$ cat src/rtl/irq_trap_ctrl_if.sv
// Trap request handshake between the trap controller and the CSR block.
// Master raises the request with cause; slave acknowledges once CSRs are written.
interface irq_trap_ctrl_if;
  logic       trap_req;
  logic       trap_irq;
  logic [3:0] trap_code;
  logic       trap_ack;

  modport master (
    output trap_req,
    output trap_irq,
    output trap_code,
    input  trap_ack
  );

  modport slave (
    input  trap_req,
    input  trap_irq,
    input  trap_code,
    output trap_ack
  );
endinterface

$ cat src/rtl/irq_trap_ctrl.sv
// Interrupt/exception trap sequencer: IDLE -> REQ -> FLUSH, with saturating trap count.
// Define IRQ_SYNC_EN to pass raw interrupt lines through 2-flop synchronizers.
module irq_trap_ctrl #(
  parameter int FLUSH_CYCLES = 2,
  parameter int CNT_W        = 16
) (
  input  logic             clk,
  input  logic             RSTN,
  input  logic             meip_in,
  input  logic             mtip_in,
  input  logic             msip_in,
  input  logic             meie,
  input  logic             mtie,
  input  logic             msie,
  input  logic             mie_global,
  input  logic             exc_valid,
  input  logic [3:0]       exc_code,
  input  logic             boundary,
  input  logic             mret,
  irq_trap_ctrl_if.master  trap_if,
  output logic             flush,
  output logic             stall_if,
  output logic [2:0]       irq_pend,
  output logic [CNT_W-1:0] trap_cnt
);

  typedef enum logic [1:0] {
    IDLE  = 2'd0,
    REQ   = 2'd1,
    FLUSH = 2'd2
  } state_e;

  localparam logic [3:0] FLUSH_LD = 4'(FLUSH_CYCLES);
  localparam logic [CNT_W-1:0] CNT_ONE =
    {{(CNT_W-1){1'b0}}, 1'b1};

  state_e           state_q, state_d;
  logic             req_q, req_d;
  logic             irq_q, irq_d;
  logic [3:0]       code_q, code_d;
  logic [3:0]       fcnt_q, fcnt_d;
  logic [CNT_W-1:0] cnt_q, cnt_d;
  logic [2:0]       lvl;
  logic [3:0]       irq_code;
  logic             irq_claim;

`ifdef IRQ_SYNC_EN
  logic [2:0] sync1_q, sync2_q;

  always_ff @(posedge clk or negedge RSTN) begin
    if (!RSTN) begin
      sync1_q <= '0;
      sync2_q <= '0;
    end else begin
      sync1_q <= {meip_in, mtip_in, msip_in};
      sync2_q <= sync1_q;
    end
  end

  assign lvl = sync2_q;
`else
  assign lvl = {meip_in, mtip_in, msip_in};
`endif

  assign irq_pend  = lvl & {meie, mtie, msie};
  assign irq_claim = (|irq_pend) & mie_global;

  // Fixed priority MEI > MTI > MSI
  always_comb begin
    if (irq_pend[2])      irq_code = 4'd11;
    else if (irq_pend[1]) irq_code = 4'd7;
    else                  irq_code = 4'd3;
  end

  always_comb begin
    state_d = state_q;
    irq_d   = irq_q;
    code_d  = code_q;
    fcnt_d  = fcnt_q;
    cnt_d   = cnt_q;
    case (state_q)
      IDLE: begin
        if (exc_valid) begin
          irq_d   = 1'b0;
          code_d  = exc_code;
          state_d = REQ;
        end else if (mret) begin
          fcnt_d  = FLUSH_LD;
          state_d = FLUSH;
        end else if (irq_claim && boundary) begin
          irq_d   = 1'b1;
          code_d  = irq_code;
          state_d = REQ;
        end
      end
      REQ: begin
        if (trap_if.trap_ack) begin
          fcnt_d  = FLUSH_LD;
          state_d = FLUSH;
          if (cnt_q != '1) cnt_d = cnt_q + CNT_ONE;
        end
      end
      FLUSH: begin
        if (fcnt_q <= 4'd1) begin
          fcnt_d  = '0;
          state_d = IDLE;
        end else begin
          fcnt_d  = fcnt_q - 4'd1;
        end
      end
      default: begin
        fcnt_d  = '0;
        state_d = IDLE;
      end
    endcase
    req_d = (state_d == REQ);
  end

  always_ff @(posedge clk or negedge RSTN) begin
    if (!RSTN) begin
      state_q <= IDLE;
      req_q   <= 1'b0;
      irq_q   <= 1'b0;
      code_q  <= '0;
      fcnt_q  <= '0;
      cnt_q   <= '0;
    end else begin
      state_q <= state_d;
      req_q   <= req_d;
      irq_q   <= irq_d;
      code_q  <= code_d;
      fcnt_q  <= fcnt_d;
      cnt_q   <= cnt_d;
    end
  end

  assign trap_if.trap_req  = req_q;
  assign trap_if.trap_irq  = irq_q;
  assign trap_if.trap_code = code_q;
  assign flush             = (state_q == FLUSH);
  assign stall_if          = (state_q != IDLE);
  assign trap_cnt          = cnt_q;

endmodule

$ cat src/flat_wrapper.sv
// flat-port wrapper written by rule: the top's interface ports become plain ports
module irq_trap_ctrl_flat 
#(
  parameter int FLUSH_CYCLES = 2,
  parameter int CNT_W        = 16
)
  (clk, RSTN, meip_in, mtip_in, msip_in, meie, mtie, msie, mie_global, exc_valid, exc_code, boundary, mret, flush, stall_if, irq_pend, trap_cnt, trap_if_trap_req, trap_if_trap_irq, trap_if_trap_code, trap_if_trap_ack);
  irq_trap_ctrl_if trap_if_i ();
  input  logic clk;
  input  logic RSTN;
  input  logic meip_in;
  input  logic mtip_in;
  input  logic msip_in;
  input  logic meie;
  input  logic mtie;
  input  logic msie;
  input  logic mie_global;
  input  logic exc_valid;
  input  logic [3:0] exc_code;
  input  logic boundary;
  input  logic mret;
  output logic flush;
  output logic stall_if;
  output logic [2:0] irq_pend;
  output logic [CNT_W-1:0] trap_cnt;
  output wire logic [$bits(trap_if_i.trap_req)-1:0] trap_if_trap_req;
  output wire logic [$bits(trap_if_i.trap_irq)-1:0] trap_if_trap_irq;
  output wire logic [$bits(trap_if_i.trap_code)-1:0] trap_if_trap_code;
  input wire logic [$bits(trap_if_i.trap_ack)-1:0] trap_if_trap_ack;
  assign trap_if_trap_req = trap_if_i.trap_req;
  assign trap_if_trap_irq = trap_if_i.trap_irq;
  assign trap_if_trap_code = trap_if_i.trap_code;
  assign trap_if_i.trap_ack = trap_if_trap_ack;
  irq_trap_ctrl #(.FLUSH_CYCLES(FLUSH_CYCLES), .CNT_W(CNT_W)) u_core (.clk(clk), .RSTN(RSTN), .meip_in(meip_in), .mtip_in(mtip_in), .msip_in(msip_in), .meie(meie), .mtie(mtie), .msie(msie), .mie_global(mie_global), .exc_valid(exc_valid), .exc_code(exc_code), .boundary(boundary), .mret(mret), .trap_if(trap_if_i), .flush(flush), .stall_if(stall_if), .irq_pend(irq_pend), .trap_cnt(trap_cnt));
endmodule
$ cat config.mk
export PLATFORM = ihp-sg13g2
export DESIGN_NAME = irq_trap_ctrl_flat
export DESIGN_NICKNAME = d
export VERILOG_FILES = /design/src/rtl/irq_trap_ctrl_if.sv /design/src/rtl/irq_trap_ctrl.sv /design/src/flat_wrapper.sv
export SDC_FILE = /design/constraint.sdc
export NUM_CORES = 1
export LEC_CHECK = 0
export BUFFER_PORTS_ARGS = -buffer_cell sg13g2_buf_2
export CAP_MARGIN = 25
export CORE_MARGIN = 20
export CORE_UTILIZATION = 51
export CTS_CLUSTER_DIAMETER = 200
export CTS_CLUSTER_SIZE = 5
export DETAILED_ROUTE_END_ITERATION = 7
export HOLD_SLACK_MARGIN = 0.1
export PLACE_DENSITY = 0.83
export SYNTH_ARGS = -nofsm -noshare
export SYNTH_HDL_FRONTEND = slang
export SYNTH_SLANG_ARGS = --single-unit
export TNS_END_PERCENT = 50
$ cat constraint.sdc
create_clock -name clk -period 1.35 [get_ports clk]
set_clock_uncertainty 0.05 [all_clocks]
set_input_delay 0.0675 -clock clk [delete_from_list [all_inputs] [get_ports clk]]
set_output_delay 0.0675 -clock clk [all_outputs]
set_load 0.1 [all_outputs]
==> results of run 1 <==
[registers in the layout, summed over array words and instances (netlist names)]
signal / cells
u_core.fcnt_q: 4
u_core.state_q: 2
u_core.trap_cnt: 16
u_core.trap_if.trap_code: 4
u_core.trap_if.trap_irq: 1
[through the flow]
step / std cells / util, % / hold WS (ns) / total power, uW
CTS: 202 / 69.2 / 0.110 / 3070
finish: 202 / 69.4 / 0.124 / 3050
floorplan: 139 / - / 0.115 / 2490
global route: 202 / 69.4 / 0.125 / 3180
detailed placement: 185 / 64.4 / 0.195 / 2780
global placement: 185 / 64.4 / 0.189 / 2740
[cell usage in the layout, fill, tap and decap left out]
| cell | netlist | final |
|---|---|---|
| nor2b_1 | 4 | 3 |
| nor2_1 | 10 | 10 |
| or2_1 | 1 | 1 |
| a21o_1 | 3 | 3 |
| a21oi_1 | 11 | 10 |
| nor3_1 | 4 | 4 |
| mux2_1 | 3 | 3 |
| nand2_1 | 9 | 9 |
| o21ai_1 | 6 | 6 |
| xnor2_1 | 6 | 6 |
| dfrbpq_2 | 0 | 5 |
| xor2_1 | 2 | 2 |
| buf_2 | 0 | 48 |
| inv_1 | 11 | 12 |
| nand3_1 | 6 | 6 |
| nor2b_2 | 0 | 1 |
| nor3_2 | 2 | 2 |
| buf_1 | 0 | 5 |
| and3_1 | 2 | 2 |
| a22oi_1 | 4 | 4 |
| a21oi_2 | 0 | 1 |
| nand4_1 | 6 | 6 |
| nor2_2 | 1 | 1 |
| dlygate4sd3_1 | 0 | 9 |
| or4_1 | 1 | 1 |
| dfrbpq_1 | 27 | 22 |
| nand2b_1 | 7 | 7 |
| nand3b_1 | 2 | 2 |
| and2_1 | 8 | 8 |
| and4_1 | 3 | 3 |
[routing by layer]
| layer | part of all wire [%] | up-vias | track usage (%) | routed length [um] |
|---|---|---|---|---|
| Metal1 | - | 629 | - | - |
| Metal2 | 55 | 547 | 16.3 | 2730 |
| Metal3 | 41 | 28 | 8.33 | 2040 |
| Metal4 | 4.4 | 0 | 0.322 | 219 |
| Metal5 | 0 | - | 0 | 0 |
[cell type report]
class                      instances  area share, %
inverter                          11           1.96
multi-input combinational        101           34.1
sequential                        27           43.5
clock buffer                       7           1.96
timing repair buffer              55           18.3
clock inverter                     1          0.178
[where the power goes]
| part | internal [uW] | switching [uW] | total [uW] |
|---|---|---|---|
| Sequential | 1390 | 142 | 1530 |
| Clock | 93.2 | 160 | 253 |
| Combinational | 334 | 934 | 1270 |
[cells by family (layout without fill, tap and decap cells)]
logic type | Yosys count | in the layout | synth area share, %
mux | 3 | 3 | 2.25
flops | 27 | 27 | 54.7
buf+inv | 11 | 74 | 2.48
xor+xnor | 8 | 8 | 4.81
simple gates | 66 | 66 | 26.0
compound gates | 24 | 24 | 9.75
[worst min-delay path, stage by stage]
cell and delay [ns]:
buf_2 0.09, o21ai_1 0.08, mux2_1 0.11
[repair_timing]
action,CTS,global route
gates resized for setup,0,1
hold endpoints to repair,11,0
setup buffers,0,0
endpoints found under the setup margin,0,1
hold buffers,9,0
[path summary, 6_finish.rpt]
path / start / endpoint / slack, ns / cells after the start
worst max-delay path: mret / u_core.trap_if.trap_code[3] / 0.07 / 7
max in group asynchronous: RSTN / u_core.trap_if.trap_code[0] / 0.56 / 3
worst min register to register: u_core.fcnt_q[3] / u_core.fcnt_q[3] / 0.23 / 2
worst min-delay path: exc_valid / u_core.trap_if.trap_code[2] / 0.12 / 3
worst max register to register: u_core.state_q[1] / u_core.trap_if.trap_code[3] / 0.09 / 5
min in group asynchronous: RSTN / u_core.fcnt_q[2] / 0.40 / 2
==> flow_summary.ini, run 1 <==
[run_status]
status = finished clean

[worst_hold_path]
hp-class = input pin to flop

[power_and_ir_drop]
power_density_nw_per_um2 = 998
vdd_drop_max_mv = 6.71
static-leakage-power_uw = 0.103

[timing]
rsz0062_at_grt = false
fin_crit_sh_pct = 95.0
drv_fanout = 0
hold_violations = 0
worst_slew_margin_rel_pct = 89.6
fmax_ghz = 0.780
period_needed_ns = 1.28
setup_slack_ns = 0.0672
worst_pin_slew_ns = 0.262
slew_viol_final = 0
setup_viol = 0
fin_setup_tns_ns = 0

[critical_path]
worstPathCellList = dlygate4sd3_1 > buf_2 > nand3b_1 > a21oi_2 > nand2b_1 > nand3_1 > dlygate4sd3_1
cpMaxStageDelayCell = dlygate4sd3_1
cp-start-kind = input pin
critPathBufInv = 3
critPathRequiredTime_ns = 1.40
end_kind = flop
worstSetupPathType = input pin to flop
crit_path_max_incr_delay_ns = 0.38
crit_family = buffers and inverters
cp.arrival_ns = 1.33
cpMostUsedCell = dlygate4sd3_1
critical_path_peak_fanout = 3

[route]
finalWirelength_mm = 4.99
postRouteAntennaNets = 0
viasPerCell = 5.96
firstDrtPassIters = 4
vias = 1204
wl_per_cell_um = 24.7
drc_errors = 0
drt_iter0_markers = 95

[floorplan]
row_count = 17
die_w_um = 109
start_util_pct = 54.8
nWellTaps = 0
io_pins = 44
die_area_sq_um = 11800
die_h_um = 109
core_sq_um = 4410

[synth]
synth_ff_type = dfrbpq_1
synth_fp_nets = 156
synth_seq_cells = 27
yosysUniqueCellTypes = 24
synth.area.top_cells = dfrbpq_1 (55%), a21oi_1 (4.1%), xnor2_1 (3.6%)
avgSynthCellArea_sq_um = 17.4
synth_common_cells = dfrbpq_1 (27), a21oi_1 (11), inv_1 (11)
yosysTopAreaCellShare_pct = 54.7
synth_seq_area_share_pct = 54.7
yosysMostFrequentCell = dfrbpq_1
netlist_area_sq_um = 2420
yosysWarnings = 1
yosysTopAreaCell = dfrbpq_1
synth_cells = 139

[layout]
final_cell_area_sq_um = 3060
seqCellArea_sq_um = 1330
fillers = 211
antenna_cells = 0
multi_input_area_sq_um = 1040
syn2layout_area_growth_pct = 26.6
nets = 218
drive_gt1_share_pct = 28.7

[cts]
cts_buffers = 5
clkSinkCount = 27
cts_root_buffer = buf_2
cts_tree = built
cts_max_level = 2
path_clk_slew_ns = 0.07
clock_latency_ns = 0.21
cts_buffer_depth = 2

[grt]
grt_usage_pct = 5.97
antenna_found_initial = 0
grt_max_degree = 9
gr-total-overflow = 0
grt_pass1_wl_mm = 7.84
grt_pass1_vias = 1218

[placement]
routabilityCongestion = 0.592
place_hpwl_mm = 3.91
numPortBuffers = 43
postPlaceCellArea_sq_um = 2840
dp_slack_ns = 0.226

[run]
maxCapViolations = 0
Power figures use the tool's default switching activity.
==> inputs of run 2 (changes only) <==
--- a/config.mk
+++ b/config.mk
@@ -7,13 +7,15 @@
 export LEC_CHECK = 0
 export BUFFER_PORTS_ARGS = -buffer_cell sg13g2_buf_2
 export CAP_MARGIN = 25
+export CORE_ASPECT_RATIO = 1.5
 export CORE_MARGIN = 20
-export CORE_UTILIZATION = 51
+export CORE_UTILIZATION = 29
 export CTS_CLUSTER_DIAMETER = 200
 export CTS_CLUSTER_SIZE = 5
 export DETAILED_ROUTE_END_ITERATION = 7
 export HOLD_SLACK_MARGIN = 0.1
-export PLACE_DENSITY = 0.83
+export PLACE_DENSITY = 0.53
+export RECOVER_POWER = 50
 export SYNTH_ARGS = -nofsm -noshare
 export SYNTH_HDL_FRONTEND = slang
 export SYNTH_SLANG_ARGS = --single-unit
==> flow_summary.ini, run 2 (synthesis results as in run 1) <==
[run_status]
status = finished clean

[critical_path]
end_kind = flop
cp.depth = 5
critPathBufInv = 2
cp-start-kind = flop
crit_path_max_incr_delay_ns = 0.36
cpMaxStageDelayCell = dlygate4sd3_1
crit_family = buffers and inverters
ff2ff_path_depth = 5
critPathRequiredTime_ns = 1.39
worstPathCellList = nor2_1 > inv_1 > or4_1 > nand3_1 > dlygate4sd3_1
worstSetupPathType = flop to flop
critical_path_peak_fanout = 7
cp.arrival_ns = 1.27

[layout]
seqCellArea_sq_um = 1330
syn2layout_area_growth_pct = 25.8
fillers = 500
final_cell_area_sq_um = 3040
final_cell_mix = buf_2 (26), buf_1 (23), dfrbpq_1 (22)
nets = 218
layout.cells.non_filler = 202
final_common_cell = buf_2
drive_gt1_share_pct = 19.8
multi_input_area_sq_um = 1040
largest_reg_flops = 16
antenna_cells = 0

[route]
finalWirelength_mm = 5.12
dr_wl_metal4_um = 54
drc_errors = 0
drt_iter0_markers = 61
postRouteAntennaNets = 0
wl_per_cell_um = 25.4
metal3WireLength_mm = 2.33
viasPerCell = 5.58
vias = 1128
drt-metal2-wl_mm = 2.74
highest-signal-layer = Metal4
firstDrtPassIters = 4

[cts]
cts_buffers = 5
cts_root_buffer = buf_4
path_clk_slew_ns = 0.05
cts_buffer_depth = 2
cts_tree = built
cts.repair.resized = 0
clock_latency_ns = 0.20
cts_max_level = 2
clkSinkCount = 27

[grt]
antenna_found_initial = 0
grt_pass1_wl_mm = 8.01
gr-total-overflow = 0
grt_pass1_vias = 1215
grt_max_degree = 9
grt_usage_pct = 4.24

[worst_hold_path]
hp-class = input pin to flop
worstHoldPathCells = 4

[timing]
slew_viol_final = 0
fin_crit_sh_pct = 91.0
rsz0062_at_grt = false
fmax_ghz = 0.814
worst_slew_margin_rel_pct = 82.6
worst_pin_slew_ns = 0.436
setup_viol = 0
period_needed_ns = 1.23
fin_setup_tns_ns = 0
hold_violations = 0
drv_fanout = 0
whs_ns = 0.107

[power_and_ir_drop]
power_density_nw_per_um2 = 1020
static-leakage-power_uw = 0.314
vdd_drop_max_mv = 6.04
total_power_uw = 3100

[placement]
postPlaceCellArea_sq_um = 2850
dp.cells = 186
place_hpwl_mm = 4.20
routabilityCongestion = 0.570
numPortBuffers = 43

[floorplan]
io_pins = 44
nWellTaps = 0
die_area_sq_um = 17400
die_w_um = 115
core_sq_um = 7820
start_util_pct = 30.9
die_h_um = 152
row_count = 28

[run]
maxCapViolations = 0
[run 2: cell types whose count changed in the layout (fill, tap and decap cells not counted)]
cell,change
buf_2,-22
dlygate4sd3_1,-1
buf_4,+5
a21oi_2,-1
a21oi_1,+1
buf_1,+18
[run 2: worst paths after layout]
kind | from | endpoint | slack, ns
max in group asynchronous | RSTN | u_core.trap_cnt[2] | 0.50
max | u_core.state_q[1] | u_core.trap_if.trap_code[3] | 0.12
max reg2reg | u_core.state_q[1] | u_core.trap_if.trap_code[3] | 0.12
min | mret | u_core.state_q[1] | 0.11
min in group asynchronous | RSTN | u_core.trap_if.trap_code[3] | 0.45
min reg2reg | u_core.fcnt_q[3] | u_core.fcnt_q[3] | 0.23
[run 2: final cells by class]
cell class / instances / share of cell area [%]
clock buffers: 7 / 2.86
clock inverters: 1 / 0.179
inverters: 11 / 1.97
multi-input cells: 101 / 34.1
flip-flops and latches: 27 / 43.8
repair buffers: 55 / 17.1
[run 2: repair_timing]
action	4_1_cts	5_1_grt
setup endpoints to repair	0	0
hold buffers	8	0
hold endpoints to repair	7	0
setup buffers	0	0
[run 2: where the power goes]
group	internal (uW)	total, uW	switching [uW]
Sequential	1400	1540	139
Combinational	302	1230	927
Clock	156	336	179
[run 2: stage by stage]
stage          setup WS (ns)  utilization, %
2_1_floorplan        0.00267               -
3_3_place_gp           0.226            36.4
3_5_place_dp           0.181            36.4
4_1_cts                0.113            39.3
5_1_grt               0.0396            38.9
6_report               0.122            38.9
[run 2: worst reg2reg max path: stages, from the launching register on]
cell and delay, ns:
dfrbpq_1 0.24, nor2_1 0.12, inv_1 0.10, or4_1 0.21, nand3_1 0.04, dlygate4sd3_1 0.36
[run 2: routing by layer]
metal	GRT usage, %	up-vias
Metal1	-	629
Metal2	10.8	493
Metal3	6.57	6
Metal4	0	0
Metal5	0	-
==> inputs of run 3 (changes only) <==
--- a/config.mk
+++ b/config.mk
@@ -14,7 +14,7 @@
 export CTS_CLUSTER_SIZE = 5
 export DETAILED_ROUTE_END_ITERATION = 7
 export HOLD_SLACK_MARGIN = 0.1
-export PLACE_DENSITY = 0.53
+export PLACE_DENSITY = 0.6
 export RECOVER_POWER = 50
 export SYNTH_ARGS = -nofsm -noshare
 export SYNTH_HDL_FRONTEND = slang
==> constraint.sdc (replaced) <==
create_clock -name clk -period 1.31 [get_ports clk]
set_clock_uncertainty 0.05 [all_clocks]
set_input_delay 0.0655 -clock clk [delete_from_list [all_inputs] [get_ports clk]]
set_output_delay 0.0655 -clock clk [all_outputs]
set_load 0.1 [all_outputs]
==> flow_summary.ini, run 3 (synthesis results as in run 1) <==
[timing]
period_needed_ns = 1.24
fin_crit_sh_pct = 95.0
rsz0062_at_grt = false
hold_violations = 0
drv_fanout = 0
whs_ns = 0.134
slew_viol_final = 0
fmax_ghz = 0.804
worst_slew_margin_rel_pct = 82.7
worst_pin_slew_ns = 0.433
setup_viol = 0

[power_and_ir_drop]
total_power_uw = 3170
power_density_nw_per_um2 = 1030
share_seq_of_total_power_pct = 49.9
p_comb_share_pct = 39.8
vdd_drop_max_mv = 8.37
clock_power_share_pct = 10.3
p_int_uw = 1910
p_switching_uw = 1250
p_sw_share_pct = 39.6
static-leakage-power_uw = 0.309

[critical_path]
critical_path_peak_fanout = 3
cp-start-kind = input pin
cp.arrival_ns = 1.27
crit_path_max_incr_delay_ns = 0.38
worstPathCellList = dlygate4sd3_1 > buf_2 > nand3b_1 > a21oi_2 > nand2b_1 > nand3_1 > dlygate4sd3_1
reg2reg_from = u_core.state_q[1]
worstSetupPathType = input pin to flop
critPathRequiredTime_ns = 1.34
cpMaxStageDelayCell = dlygate4sd3_1
cpMostUsedCell = dlygate4sd3_1
r2r_slack_ns = 0.12
ff2ff_path_depth = 5
end_kind = flop
rr_endpoint = u_core.trap_if.trap_code[3]

[cts]
cts_max_level = 2
clkSinkCount = 27
path_clk_slew_ns = 0.05
cts_buffer_depth = 2
clock_latency_ns = 0.19
cts_root_buffer = buf_4
cts_setup_buffers = 0
cts_buffers = 5
cts_tree = built

[route]
dr_wl_metal4_um = 11
viasPerCell = 5.50
finalWirelength_mm = 4.75
wl_per_cell_um = 23.5
drt-metal2-wl_mm = 2.49
metal3WireLength_mm = 2.25
drc_errors = 0
drt_iter0_markers = 43
vias = 1112
firstDrtPassIters = 4
postRouteAntennaNets = 0

[grt]
grt_max_degree = 9
antenna_found_initial = 0
grt_usage_pct = 3.85
grt_pass1_vias = 1097
gr-total-overflow = 0
grt_pass1_wl_mm = 7.30

[layout]
layout.cells.non_filler = 202
syn2layout_area_growth_pct = 26.8
antenna_cells = 0
multi_input_area_sq_um = 1050
drive_gt1_share_pct = 20.8
final_common_cell = buf_1
final_cell_mix = buf_1 (30), buf_2 (18), dfrbpq_1 (15)
seqCellArea_sq_um = 1340
fillers = 515
largest_reg_flops = 16
utilization_pct = 39.2
nets = 218

[floorplan]
die_h_um = 152
die_w_um = 115
die_area_sq_um = 17400
core_sq_um = 7820
row_count = 28
nWellTaps = 0
start_util_pct = 30.9
io_pins = 44

[worst_hold_path]
hp-class = input pin to flop
hold_path_end = u_core.trap_if.trap_irq
worstHoldPathCells = 3
min_from = exc_valid

[placement]
numPortBuffers = 43
place_hpwl_mm = 3.85
routabilityCongestion = 0.565
dp.cells = 185

[run]
maxCapViolations = 0

[run_status]
status = finished clean
run 3: area by class of cell:
cell class,count,area share (%)
Timing Repair Buffer,55,16.8
Clock inverter,1,0.178
Sequential cell,27,43.9
Clock buffer,7,2.84
Multi-Input combinational cell,101,34.4
Inverter,11,1.95
run 3: power by group through the flow:
stage | sequential (uW) | clock (uW) | combinational (uW)
final | 1580 | 327 | 1260
after global placement | 1600 | 0 | 1250
after global routing | 1610 | 362 | 1350
after floorplan | 2140 | 0 | 426
after detailed placement | 1600 | 0 | 1260
after CTS | 1580 | 341 | 1310
run 3: worst max-delay path by stage:
stage                                  from                          end  slack, ns  depth (start not counted)
final                                  mret  u_core.trap_if.trap_code[3]       0.07                          7
after global routing                   mret  u_core.trap_if.trap_code[3]       0.02                          7
after CTS                              mret  u_core.trap_if.trap_code[3]       0.04                          7
after detailed placement  u_core.state_q[1]           u_core.trap_cnt[2]       0.18                          4
after global placement    u_core.state_q[1]          u_core.trap_cnt[12]       0.22                          4
after floorplan           u_core.state_q[0]             u_core.fcnt_q[2]      -0.02                          4
run 3: timing repair:
item | CTS | global route
hold buffers | 9 | 0
endpoints found under the setup margin | 0 | 2
resized for setup | 0 | 3
hold endpoints to repair | 10 | 0
run 3: metal layers:
layer,global-route usage (%),vias up,part of all wire (%)
Metal5,0,-,0
Metal2,9.12,476,52
Metal1,-,630,-
Metal3,6.51,6,47
Metal4,0,0,0.23
run 3: metrics by stage:
stage	instance area, sq um	setup TNS (ns)	setup WS, ns
after floorplan	2440	-0.0289	-0.0214
after CTS	3090	0	0.0366
final	3060	0	0.0658
after global routing	3060	0	0.0208
after detailed placement	2850	0	0.178
after global placement	2850	0	0.217
run 3: worst max-delay path, delay by kind of cell:
family	cells	cell delay (ns)
AO/OA/AOI/OAI	1	0.11
buffers and inverters	3	0.82
AND/OR/NAND/NOR	3	0.28
